File: src/rtl/pc_fetch_redirect_unit.sv
// pc_fetch_redirect_unit
//   Fetch-side owner of the architectural PC. Issues instruction reads with a
//   busywait handshake, hands PC / PC+step / instruction to the IF/ID boundary,
//   and services branch/jump redirects (flush wrong-path, drop in-flight read).
//
// Optional build macro: MISALIGN_CHECK_EN
//   defined   : misaligned redirect targets are rejected and reported on MISALIGNED
//   undefined : target[1:0] is cleared before loading the PC
//
// Ports
//   CLK, RESET                 clock, synchronous active-high reset
//   BRANCH_JUMP_MUX_SIGNAL     redirect request
//   BRANCH_JUMP_PC_IN[31:0]    redirect target
//   STALL                      hold IF/ID outputs
//   IMEM_BUSYWAIT              instruction memory not ready
//   IMEM_INSTRUCTION[31:0]     read data
//   IMEM_READ, IMEM_ADDRESS    read request / address
//   IF_PC, IF_PC_PLUS4         PC of delivered instruction and PC + PC_STEP
//   IF_INSTRUCTION, IF_VALID   delivered instruction and its valid flag
//   FLUSH                      one-cycle wrong-path pulse
//   MISALIGNED                 (MISALIGN_CHECK_EN only) rejected-redirect pulse
//
// State    | meaning
// ---------+------------------------------------------------------------
// S_IDLE   | no read issued; first cycle after reset
// S_REQ    | read of pc_q outstanding / issued every cycle
// S_DRAIN  | redirect taken mid-read; waiting out the old read, data dropped
// S_HOLD   | read completed under STALL; instruction parked in skid buffer
module pc_fetch_redirect_unit #(
  parameter logic [31:0] RESET_VECTOR = 32'h0000_0000,
  parameter logic [31:0] PC_STEP      = 32'd4
) (
  input  logic        CLK,
  input  logic        RESET,
  input  logic        BRANCH_JUMP_MUX_SIGNAL,
  input  logic [31:0] BRANCH_JUMP_PC_IN,
  input  logic        STALL,
  input  logic        IMEM_BUSYWAIT,
  input  logic [31:0] IMEM_INSTRUCTION,
  output logic        IMEM_READ,
  output logic [31:0] IMEM_ADDRESS,
  output logic [31:0] IF_PC,
  output logic [31:0] IF_PC_PLUS4,
  output logic [31:0] IF_INSTRUCTION,
  output logic        IF_VALID,
  output logic        FLUSH
`ifdef MISALIGN_CHECK_EN
  ,
  output logic        MISALIGNED
`endif
);

  typedef enum logic [1:0] {S_IDLE, S_REQ, S_DRAIN, S_HOLD} state_t;

  state_t      state_q, state_d;
  logic [31:0] pc_q, pc_d;
  logic [31:0] drain_addr_q, drain_addr_d;
  logic [31:0] if_pc_q, if_pc_d;
  logic [31:0] if_pc_plus4_q, if_pc_plus4_d;
  logic [31:0] if_instr_q, if_instr_d;
  logic        if_valid_q, if_valid_d;
  logic        flush_q, flush_d;
  // The skid buffer is occupied exactly while in S_HOLD, so no separate valid bit.
  logic [31:0] skid_pc_q, skid_pc_d;
  logic [31:0] skid_instr_q, skid_instr_d;

  logic        redirect_ok;
  logic [31:0] redirect_tgt;
  logic [31:0] pc_next_seq;

`ifdef MISALIGN_CHECK_EN
  logic        misaligned_q, misaligned_d;
  logic        misalign_hit;

  assign redirect_ok  = BRANCH_JUMP_MUX_SIGNAL && (BRANCH_JUMP_PC_IN[1:0] == 2'b00);
  assign misalign_hit = BRANCH_JUMP_MUX_SIGNAL && (BRANCH_JUMP_PC_IN[1:0] != 2'b00);
  assign redirect_tgt = BRANCH_JUMP_PC_IN;
`else
  assign redirect_ok  = BRANCH_JUMP_MUX_SIGNAL;
  assign redirect_tgt = BRANCH_JUMP_PC_IN & 32'hFFFF_FFFC;
`endif

  assign pc_next_seq = pc_q + PC_STEP;

  always_comb begin
    state_d       = state_q;
    pc_d          = pc_q;
    drain_addr_d  = drain_addr_q;
    if_pc_d       = if_pc_q;
    if_pc_plus4_d = if_pc_plus4_q;
    if_instr_d    = if_instr_q;
    if_valid_d    = if_valid_q;
    flush_d       = 1'b0;
    skid_pc_d     = skid_pc_q;
    skid_instr_d  = skid_instr_q;
`ifdef MISALIGN_CHECK_EN
    misaligned_d  = misalign_hit;
`endif

    if (redirect_ok) begin
      // Redirect beats STALL and any completing read.
      pc_d         = redirect_tgt;
      flush_d      = 1'b1;
      if_valid_d   = 1'b0;
      skid_pc_d    = 32'h0;
      skid_instr_d = 32'h0;
      if (((state_q == S_REQ) || (state_q == S_DRAIN)) && IMEM_BUSYWAIT) begin
        state_d = S_DRAIN;
        // Re-redirect while draining keeps the original outstanding address.
        if (state_q == S_REQ) drain_addr_d = pc_q;
      end else begin
        state_d = S_REQ;
      end
    end else begin
      case (state_q)
        S_IDLE: state_d = S_REQ;
        S_REQ: begin
          if (!IMEM_BUSYWAIT) begin
            pc_d = pc_next_seq;
            if (!STALL) begin
              if_instr_d    = IMEM_INSTRUCTION;
              if_pc_d       = pc_q;
              if_pc_plus4_d = pc_next_seq;
              if_valid_d    = 1'b1;
            end else begin
              skid_instr_d = IMEM_INSTRUCTION;
              skid_pc_d    = pc_q;
              state_d      = S_HOLD;
            end
          end else if (!STALL) begin
            if_valid_d = 1'b0;
          end
        end
        S_DRAIN: begin
          if (!IMEM_BUSYWAIT) state_d = S_REQ;
        end
        S_HOLD: begin
          if (!STALL) begin
            if_instr_d    = skid_instr_q;
            if_pc_d       = skid_pc_q;
            if_pc_plus4_d = skid_pc_q + PC_STEP;
            if_valid_d    = 1'b1;
            state_d       = S_REQ;
          end
        end
        default: state_d = S_IDLE;
      endcase
    end
  end

  always_ff @(posedge CLK) begin
    if (RESET) begin
      state_q       <= S_IDLE;
      pc_q          <= RESET_VECTOR;
      drain_addr_q  <= RESET_VECTOR;
      if_pc_q       <= 32'h0;
      if_pc_plus4_q <= 32'h0;
      if_instr_q    <= 32'h0;
      if_valid_q    <= 1'b0;
      flush_q       <= 1'b0;
      skid_pc_q     <= 32'h0;
      skid_instr_q  <= 32'h0;
`ifdef MISALIGN_CHECK_EN
      misaligned_q  <= 1'b0;
`endif
    end else begin
      state_q       <= state_d;
      pc_q          <= pc_d;
      drain_addr_q  <= drain_addr_d;
      if_pc_q       <= if_pc_d;
      if_pc_plus4_q <= if_pc_plus4_d;
      if_instr_q    <= if_instr_d;
      if_valid_q    <= if_valid_d;
      flush_q       <= flush_d;
      skid_pc_q     <= skid_pc_d;
      skid_instr_q  <= skid_instr_d;
`ifdef MISALIGN_CHECK_EN
      misaligned_q  <= misaligned_d;
`endif
    end
  end

  // Read request is a pure decode of the state register.
  assign IMEM_READ      = (state_q == S_REQ) || (state_q == S_DRAIN);
  assign IMEM_ADDRESS   = (state_q == S_DRAIN) ? drain_addr_q : pc_q;
  assign IF_PC          = if_pc_q;
  assign IF_PC_PLUS4    = if_pc_plus4_q;
  assign IF_INSTRUCTION = if_instr_q;
  assign IF_VALID       = if_valid_q;
  assign FLUSH          = flush_q;
`ifdef MISALIGN_CHECK_EN
  assign MISALIGNED     = misaligned_q;
`endif

endmodule

File: config.mk
export PLATFORM = asap7
export DESIGN_NAME = pc_fetch_redirect_unit
export DESIGN_NICKNAME = d
export VERILOG_FILES = /design/src/rtl/pc_fetch_redirect_unit.sv
export SDC_FILE = /design/constraint.sdc
export NUM_CORES = 1
export LEC_CHECK = 0
export BUFFER_PORTS_ARGS = -buffer_cell BUFx2_ASAP7_75t_R
export CORE_ASPECT_RATIO = 0.6
export CORE_MARGIN = 1.5
export CORE_UTILIZATION = 30
export CORNER = TC
export CTS_CLUSTER_DIAMETER = 15
export DETAILED_ROUTE_END_ITERATION = 10
export PLACE_DENSITY = 0.6
export RECOVER_POWER = 100
export SETUP_SLACK_MARGIN = 20.0
export SLEW_MARGIN = 15
export SYNTH_ARGS = -nofsm -noshare
export SYNTH_HDL_FRONTEND = slang
export SYNTH_SLANG_ARGS = --single-unit
File: constraint.sdc
# times in ps, capacitances in fF
create_clock -name CLK -period 1075 [get_ports CLK]
set_input_delay 53.75 -clock CLK [delete_from_list [all_inputs] [get_ports CLK]]
set_output_delay 53.75 -clock CLK [all_outputs]
set_load 2 [all_outputs]
==> run summary, run 1 <==
outcome - finished with violations
failing checks - max-slew violations
Synth Area per Inst - 0.130 um^2
M4 routed WL - 419 um
Post-Synthesis Cell Area - 166 um^2
Worst Hold Path EP - pc_q[22]
post-route ant nets - 0
CORE AREA - 549 um^2
I/O pin total - 200
post-synth top area cell - DFFHQNx1
top cell type's share of synthesized area - 0.382
chip height - 21.2 um
row count - 67
CTS Buf Count - 14
worst hold path class - input port to flip-flop
worst hold slack - 1.28 ps
Remaining Overflow, GRT - 0
number of diodes - 0
CP arrival - 648 ps
YS warnings - 1
WL M2 - 1.98 mm
Tmin final - 581 ps
Post-CTS Resized - 0
router iterations before antenna repair - 4
hold depth - 3
RSZ-0062 raised after global routing - no
Area Growth Syn to Fin - 11.9%
f_max - 1720 MHz
P_leak - 168 nW
post-synthesis sequential area ratio - 0.382
H-tree depth - 1
vias in the first global route - 10900
crit path capture type - flip-flop
crit path kind - flip-flop to flip-flop
CTS tree - built
Final Cycle Share - 0.541
Place WS - 590 ps
Power Density - 2900 nW/um^2
synth top area cells - DFFHQNx1, OA211x2, NAND2x1, AOI211x1, BUFx2
Root Driver - BUFx8
R2R Path Start - state_q[0]
Nets - 1478
final setup fails - 0
# Max-Cap Violations - 0
die area - 709 um^2
final clock skew - 7.36 ps
Avg Vias per Cell - 7.88
die extent in x - 33.4 um
Max VDD drop - 0.00130 V
Starting DRT DRC Count - 270
Gate Count Post-Synth - 1277
detailed-route via count - 12500
CTS Buffer Depth - 3
GP Congestion - 0.565
Clk pin slew, worst setup/hold paths - 18 ps
R2R setup slack - 494 ps
CP max FO - 54
Startpoint Class - flip-flop
worst skew pair latency - 84 ps
Worst R2R End - skid_pc_q[28]
Tightest Pin Transition - 463 ps
source of the worst hold timing path - BRANCH_JUMP_PC_IN[22]
Slew Viols, Final - 76
final setup TNS - 0 ps
Starting Density - 0.303
register bit total from synthesis - 218
number of port buffers - 191
Hold Violations, Final - 0
Routed WL - 4.50 mm
all-layer global routing usage - 0.0731
pin count of the biggest net entering global routing - 108
Worst Path Required - 1141 ps
DRC violations left - 0
Avg WL per Cell - 2.84 um
routed length on M3 - 1.95 mm
unique cell type count in the Yosys netlist - 32
first-pass GRT wire length - 6.61 mm
# clock sinks - 218
post-detail-place hpwl - 3.00 mm
share of cells above drive strength 1 - 0.408
final worst setup slack - 494 ps
R2R depth - 6
Slew HR - -0.446
-- worst max path at each step --
stage	start	endpoint	cells past startpoint
after detailed placement	BRANCH_JUMP_MUX_SIGNAL	IF_PC_PLUS4[23]	7
after global routing	state_q[0]	skid_pc_q[24]	6
after global placement	BRANCH_JUMP_MUX_SIGNAL	IF_PC_PLUS4[23]	7
after CTS	state_q[1]	IMEM_ADDRESS[27]	5
final	state_q[0]	skid_pc_q[28]	6
after floorplan	pc_q[5]	pc_q[20]	8
-- kinds of logic (layout without fill, tap and decap cells) --
kind of cell    Yosys count  after routing  synth area share
compound gates          414            414             0.305
simple gates            354            354             0.190
buf+inv                 256            390            0.0892
flops                   218            218             0.382
xor+xnor                 34             34            0.0329
other cells               1              6          0.000263
-- repair_timing --
item / in CTS / in global routing
hold buffers: 13 / 9
endpoints found under the setup margin: 0 / 0
endpoints found under the hold margin: 13 / 9
setup buffers: 0 / 0
-- cell usage after synthesis --
| cell | n |
|---|---|
| BUFx6f | 2 |
| AND2x2 | 18 |
| AO21x1 | 37 |
| OA31x2 | 2 |
| OA22x2 | 2 |
| AO22x1 | 6 |
| NOR2x1 | 10 |
| AO221x1 | 8 |
| OR3x2 | 1 |
| BUFx2 | 115 |
| AOI221x1 | 1 |
| AOI211x1 | 67 |
| AO32x1 | 4 |
| OR5x1 | 6 |
| INVx1 | 137 |
| OR3x1 | 46 |
| AND3x1 | 26 |
| NOR3x1 | 2 |
| OR4x2 | 1 |
| OA211x2 | 185 |
| AOI21x1 | 8 |
| BUFx3 | 2 |
| XOR2x2 | 7 |
| OAI21x1 | 26 |
| OR2x2 | 15 |
| OR4x1 | 22 |
| XNOR2x1 | 1 |
| TIELOx1 | 1 |
| DFFHQNx1 | 218 |
| XNOR2x2 | 26 |
| OA21x2 | 68 |
| NAND2x1 | 207 |
-- report_power, final --
| group | total (mW) | switching [mW] | internal, mW | leakage, nW |
|---|---|---|---|---|
| Clock | 0.195 | 0.0894 | 0.106 | 8.57 |
| Sequential | 0.263 | 0.00959 | 0.254 | 48.3 |
| Combinational | 0.0819 | 0.0426 | 0.0393 | 111 |
-- routing by layer --
layer / GRT usage / share of wire / vias to the layer above
M7: 0 / 0 / -
M6: 0 / 0 / 0
M5: 0.0146 / 0.035 / 0
M4: 0.0242 / 0.093 / 143
M3: 0.131 / 0.43 / 739
M2: 0.188 / 0.44 / 6929
M1: - / - / 4676
-- state kept, by name (all words and copies together), names as in the netlist --
| register | flops |
|---|---|
| skid_instr_q | 32 |
| drain_addr_q | 30 |
| pc_q | 30 |
| skid_pc_q | 30 |
| IF_VALID | 1 |
| IF_INSTRUCTION | 32 |
| IF_PC | 30 |
| state_q | 2 |
| IF_PC_PLUS4 | 30 |
| FLUSH | 1 |
-- final cells by class --
class                   instances  area (um^2)
fillers                      2586          363
multi-input cells             802         87.9
flip-flops and latches        218         63.6
repair buffers                230         17.7
inverters                     137         6.01
clock buffers                  21         5.39
well taps                     168         4.90
clock inverters                 2        0.394
tie cells                       6        0.262
-- metrics by stage --
step / power (mW) / std cells / cell area (um^2) / utilization
after detailed placement: 0.351 / 1535 / 178 / 0.324
after global placement: 0.351 / 1535 / 178 / 0.324
after floorplan: 0.330 / 1282 / 167 / -
final: 0.540 / 1584 / 186 / 0.339
after global routing: 0.555 / 1584 / 186 / 0.339
after CTS: 0.543 / 1571 / 185 / 0.336
-- worst max-delay path, cell delays in order (launching register included) --
cell and delay [ps]:
DFFHQNx1 88, INVx1 33, AND3x1 89, NAND2x1 39, BUFx2 75, BUFx2 111
OA211x2 62
-- placed cells by master, fill, tap and decap left out, types with 2 or more instances in the layout --
cell	instances
AOI211x1	67
AO221x1	8
OA22x2	2
BUFx8	3
OR4x1	23
NAND2x1	207
BUFx3	3
XOR2x2	7
TIELOx1	6
BUFx16f	14
INVx1	136
DFFHQNx1	218
OAI21x1	26
AND2x2	18
OR5x1	6
XNOR2x2	26
BUFx2	225
AO21x1	37
OA211x2	185
AOI21x1	8
BUFx24	2
AO32x1	4
OR2x2	15
AO22x1	6
NOR3x1	2
NOR2x1	10
OA31x2	2
OR3x1	46
AND3x1	26
OA21x2	68
BUFx4f	2
Note: power is estimated with default switching activity, not from simulation.
==> inputs of run 2 (changes only) <==
PLACE_DENSITY = 0.62   (was 0.6)
clock period = 510 ps   (was 1075 ps; I/O delays follow)
==> run 2 against run 1 <==
Net effect: die area did not move; critical endpoint is now IMEM_ADDRESS[28]; combinational power up 120%; final cell count up 6.4%; sequential power is 110% higher; core utilization increased by 1.2 points; worst setup slack worse by 420 ps; the flow now finishes without violations; power is 110% higher; critical path type is now flip-flop to output port; first-iteration DRC count is 0.37% higher; critical path depth is the same; clock power up 100%; largest cell class unchanged; global-route usage up 0.12 points.
==> run summary, run 2 (synthesis results as in run 1) <==
outcome - completed (was finished with violations)
Slew HR - 0.134 (was -0.446)
vias in the first global route - 11600 (was 10900)
die extent in x - 33.4 um (unchanged)
switching share of power - 0.269 (was 0.262)
CTS Buf Count - 14 (unchanged)
net switching power - 0.303 mW (was 0.142 mW)
design area - 193 um^2 (was 186 um^2)
final setup fails - 0 (unchanged)
P_int - 0.825 mW (was 0.399 mW)
Clk pin slew, worst setup/hold paths - 19 ps (was 18 ps)
crit path kind - flip-flop to output port (was flip-flop to flip-flop)
router iterations before antenna repair - 4 (unchanged)
Area Growth Syn to Fin - 15.8% (was 11.9%)
detailed-route via count - 13000 (was 12500)
first-pass GRT wire length - 6.76 mm (was 6.61 mm)
post-detail-place hpwl - 3.13 mm (was 3.00 mm)
Root Driver - BUFx8 (unchanged)
largest delay contributor family on the critical path - buffers and inverters (unchanged)
Power Density - 5860 nW/um^2 (was 2900 nW/um^2)
worst skew pair latency - 84 ps (about the same)
# clock sinks - 218 (unchanged)
Remaining Overflow, GRT - 0 (unchanged)
crit path buf inv count - 3 (unchanged)
Avg Vias per Cell - 7.72 (was 7.88)
CP peak stage delay - 86 ps (was 111 ps)
Tightest Pin Transition - 277 ps (was 463 ps)
Post-CTS Resized - 0 (unchanged)
Tmin final - 440 ps
die area - 709 um^2 (unchanged)
Starting DRT DRC Count - 271 (was 270)
post-route ant nets - 0 (unchanged)
DRC violations left - 0 (unchanged)
number of port buffers - 191 (unchanged)
CTS Buffer Depth - 3 (unchanged)
worst hold path class - input port to flip-flop (unchanged)
crit path capture type - output port (was flip-flop)
chip height - 21.2 um (unchanged)
Seq. cell area - 63.6 um^2 (unchanged)
Worst Path Required - 485 ps (was 1141 ps)
f_max - 2270 MHz
DP Area - 179 um^2 (was 178 um^2)
CORE AREA - 549 um^2 (unchanged)
share of total power in combinational logic - 0.162 (was 0.152)
GP Congestion - 0.561 (was 0.565)
Startpoint Class - flip-flop (unchanged)
final clock skew - 7.18 ps (was 7.36 ps)
Max VDD drop - 0.00225 V (was 0.00130 V)
CP max-delay cell - DFFHQNx1 (was BUFx2)
most common cell after layout, fill and taps aside - BUFx2 (unchanged)
row count - 67 (unchanged)
RSZ-0062 raised after global routing - no (unchanged)
Routed WL - 4.53 mm (was 4.50 mm)
multi-input logic area - 87.9 um^2 (about the same)
Hold Violations, Final - 0 (unchanged)
Final Cycle Share - 0.862
most frequent cells in the layout - BUFx2, DFFHQNx1, NAND2x1 (unchanged)
Power Total - 1.13 mW (was 0.540 mW)
CTS tree - built (unchanged)
Slew Viols, Final - 0 (was 76)
Clock power frac - 0.346 (was 0.361)
share of cells above drive strength 1 - 0.448 (was 0.408)
Avg WL per Cell - 2.69 um (was 2.84 um)
worst hold slack - 4.12 ps (was 1.28 ps)
Util after Layout - 0.351 (was 0.339)
pin count of the biggest net entering global routing - 61 (was 108)
CP arrival - 414 ps (was 648 ps)
I/O pin total - 200 (unchanged)
CP max FO - 40 (was 54)
# Max-Cap Violations - 0 (unchanged)
CP cell instances - INVx1 -> AND2x2 -> BUFx6f -> NAND2x1 -> OA21x2 -> BUFx2 (was INVx1 -> AND3x1 -> NAND2x1 -> BUFx2 -> BUFx2 -> OA211x2)
H-tree depth - 1 (unchanged)
# fillers - 2605 (was 2586)
P_leak - 174 nW (was 168 nW)
final setup TNS - 0 ps (unchanged)
Flop pwr share - 0.492 (was 0.487)
Starting Density - 0.303 (unchanged)
Nets - 1581 (was 1478)
all-layer global routing usage - 0.0743 (was 0.0731)
number of diodes - 0 (unchanged)
-- run 2: final timing paths --
path | from | to | slack [ps] | cells past startpoint
worst min register to register | IF_PC_PLUS4[5] | IF_PC_PLUS4[5] | 58 | 1
worst min-delay path | BRANCH_JUMP_PC_IN[8] | pc_q[8] | 4 | 5
worst max-delay path | state_q[1] | IMEM_ADDRESS[28] | 70 | 6
worst max register to register | state_q[0] | IF_PC_PLUS4[4] | 79 | 5
-- run 2: per-layer routing --
layer | wire (um) | track usage | share of wire | vias to the layer above
M7 | 0 | 0 | 0 | -
M6 | 1 | 0 | 0.00022 | 0
M5 | 151 | 0.0127 | 0.033 | 4
M4 | 452 | 0.0225 | 0.10 | 159
M3 | 1960 | 0.135 | 0.43 | 817
M2 | 1960 | 0.192 | 0.43 | 7150
M1 | - | - | - | 4880
-- run 2: cell type report --
class | instances | share of cell area
Tie cell | 6 | 0.00136
Tap cell | 168 | 0.0254
Sequential cell | 218 | 0.330
Inverter | 137 | 0.0311
Timing Repair Buffer | 333 | 0.128
Clock inverter | 3 | 0.00310
Multi-Input combinational cell | 802 | 0.456
Clock buffer | 18 | 0.0247
-- run 2: tightest hold or removal path, cell delays in order --
cell and delay, ps:
BUFx2 15, BUFx2 21, NAND2x1 11, OA21x2 18, NOR2x1 8
-- run 2: power by group through the flow --
stage          Sequential, mW  Clock, mW  Combinational [mW]
4_1_cts                 0.555      0.397               0.184
3_3_place_gp            0.572          0               0.167
2_1_floorplan           0.568          0               0.128
3_5_place_dp            0.572          0               0.168
5_1_grt                 0.555      0.411               0.194
6_report                0.555      0.390               0.183
-- run 2: per-stage QoR --
stage	setup slack, ps	std cells
after global placement	122	1545
final	70.2	1685
after global routing	50.2	1685
after detailed placement	119	1545
after floorplan	154	1282
after CTS	70.2	1685
-- run 2: repair_timing --
item,CTS,global route
setup buffers,0,0
setup endpoints to repair,0,0
endpoints found under the hold margin,96,0
hold buffers,119,0
==> inputs of run 3 (changes only) <==
CORE_UTILIZATION = 52   (was 30)
PLACE_DENSITY = 0.89   (was 0.62)
==> run 3 against run 2 <==
Net effect: critical path depth unchanged; flip-flop and latch count unchanged; routed wire length down 8.7%; cell area down 1.1%; via count up 1.4%; first-iteration DRC count up 38%; core utilization up 26 points; sequential power about the same; critical path type unchanged; largest cell class unchanged.
==> run summary, run 3 (synthesis results as in run 1) <==
outcome - completed (unchanged)
router iterations before antenna repair - 4 (unchanged)
Startpoint Class - flip-flop (unchanged)
R2R Path Start - pc_q[2] (was state_q[0])
I/O pin total - 200 (unchanged)
GP Congestion - 0.577 (was 0.561)
first-pass GRT wire length - 6.33 mm (was 6.76 mm)
row count - 50 (was 67)
R2R setup slack - 95 ps (was 79 ps)
CTS Buf Count - 13 (was 14)
CP dominant cell by count - BUFx2
Post-CTS Resized - 0 (unchanged)
final clock skew - 8.69 ps (was 7.18 ps)
Starting Density - 0.534 (was 0.303)
worst skew pair latency - 83 ps (was 84 ps)
die extent in x - 26.1 um (was 33.4 um)
# clock sinks - 218 (unchanged)
R2R depth - 6 (was 5)
detailed-route via count - 13200 (was 13000)
post-route ant nets - 0 (unchanged)
placed cell count - 1482 (was 1545)
DRC violations left - 0 (unchanged)
Slew Viols, Final - 0 (unchanged)
Power Density - 5820 nW/um^2 (was 5860 nW/um^2)
Worst R2R End - IF_PC_PLUS4[26] (was IF_PC_PLUS4[4])
source of the worst hold timing path - BRANCH_JUMP_PC_IN[28] (was BRANCH_JUMP_PC_IN[8])
Tightest Pin Transition - 226 ps (was 277 ps)
Slew HR - 0.294 (was 0.134)
CTS tree - built (unchanged)
vias in the first global route - 11800 (was 11600)
RSZ-0062 raised after global routing - no (unchanged)
number of diodes - 0 (unchanged)
chip height - 16.9 um (was 21.2 um)
CP max-delay cell - DFFHQNx1 (unchanged)
all-layer global routing usage - 0.110 (was 0.0743)
share of cells above drive strength 1 - 0.448 (about the same)
post-detail-place hpwl - 2.82 mm (was 3.13 mm)
final setup TNS - 0 ps (unchanged)
pin count of the biggest net entering global routing - 97 (was 61)
Max VDD drop - 0.00234 V (was 0.00225 V)
CP max FO - 28 (was 40)
Worst Path Required - 485 ps (about the same)
Nets - 1581 (unchanged)
most common cell after layout, fill and taps aside - BUFx2 (unchanged)
P_leak - 174 nW (about the same)
die area - 440 um^2 (was 709 um^2)
CP arrival - 419 ps (was 414 ps)
crit path buf inv count - 3 (unchanged)
Routed WL - 4.13 mm (was 4.53 mm)
Root Driver - BUFx8 (unchanged)
Hold Violations, Final - 0 (unchanged)
Power Total - 1.11 mW (was 1.13 mW)
crit path capture type - output port (unchanged)
Clk pin slew, worst setup/hold paths - 19 ps (about the same)
H-tree depth - 1 (unchanged)
Finished Layout Cells - 1618 (was 1685)
# Max-Cap Violations - 0 (unchanged)
Final Cycle Share - 0.872 (was 0.862)
worst hold path class - input port to flip-flop (unchanged)
CTS Buffer Depth - 3 (unchanged)
Avg Vias per Cell - 8.15 (was 7.72)
Worst Hold Path EP - pc_q[28] (was pc_q[8])
Tmin final - 445 ps (was 440 ps)
post-CTS setup buffer count - 0 (unchanged)
largest delay contributor family on the critical path - buffers and inverters (unchanged)
Avg WL per Cell - 2.55 um (was 2.69 um)
CTS Hold Bufs - 113 (was 119)
number of port buffers - 191 (unchanged)
Starting DRT DRC Count - 373 (was 271)
CORE AREA - 311 um^2 (was 549 um^2)
CP cell instances - INVx1 -> AND2x2 -> BUFx2 -> NAND2x1 -> OA21x2 -> BUFx2 (was INVx1 -> AND2x2 -> BUFx6f -> NAND2x1 -> OA21x2 -> BUFx2)
f_max - 2250 MHz (was 2270 MHz)
Remaining Overflow, GRT - 0 (unchanged)
CP peak stage delay - 82 ps (was 86 ps)
most frequent cells in the layout - BUFx2, DFFHQNx1, NAND2x1 (unchanged)
crit path kind - flip-flop to output port (unchanged)
final setup fails - 0 (unchanged)
Area Growth Syn to Fin - 14.5% (was 15.8%)
# fillers - 1446 (was 2605)
hold depth - 5 (unchanged)
-- run 3: how the worst max path moves through the flow --
| stage | from | endpoint | slack [ps] | cells past startpoint |
|---|---|---|---|---|
| 5_1_grt | state_q[1] | IMEM_ADDRESS[2] | 46 | 6 |
| 4_1_cts | state_q[1] | IMEM_ADDRESS[2] | 83 | 6 |
| 6_report | state_q[1] | IMEM_ADDRESS[6] | 65 | 6 |
| 2_1_floorplan | pc_q[5] | pc_q[20] | 154 | 8 |
| 3_3_place_gp | pc_q[2] | IF_PC_PLUS4[26] | 130 | 6 |
| 3_5_place_dp | pc_q[2] | IF_PC_PLUS4[26] | 130 | 6 |
-- run 3: stage by stage --
step | hold WS, ps | instance area [um^2] | worst slack [ps] | utilization
after floorplan | 32.4 | 167 | 154 | -
after global placement | 52.6 | 177 | 130 | 0.570
after detailed placement | 52.9 | 177 | 130 | 0.570
after CTS | 0.652 | 191 | 82.5 | 0.612
after global routing | 0.665 | 191 | 45.7 | 0.612
final | 2.31 | 191 | 65.1 | 0.612
-- run 3: report_power, final --
group | internal, mW | leakage [nW] | switching [mW]
Combinational | 0.0894 | 118 | 0.0920
Sequential | 0.533 | 48.3 | 0.0207
Clock | 0.186 | 7.47 | 0.188
Total | 0.808 | 174 | 0.301
-- run 3: routing by layer --
layer  wire length, um  vias up  GRT usage
M7                   0        -          0
M6                   2        0          0
M5                 146        2     0.0199
M4                 562      163     0.0288
M3                1930     1115      0.217
M2                1500     7032      0.266
M1                   -     4882          -
-- run 3: final cells by class --
class,count,area [um^2],share of cell area
multi-input cells,802,87.9,0.461
clock inverters,4,0.714,0.00375
tie cells,6,0.262,0.00138
repair buffers,334,24.8,0.130
inverters,137,5.99,0.0315
flip-flops and latches,218,63.6,0.334
clock buffers,17,4.37,0.0230
well taps,100,2.92,0.0153
-- run 3: worst reg2reg max path, stage by stage (launching register included) --
cell and delay, ps:
DFFHQNx1 72, OR5x1 54, OR4x1 93, OR3x1 78, OR3x2 53, XNOR2x1 26, OA211x2 34
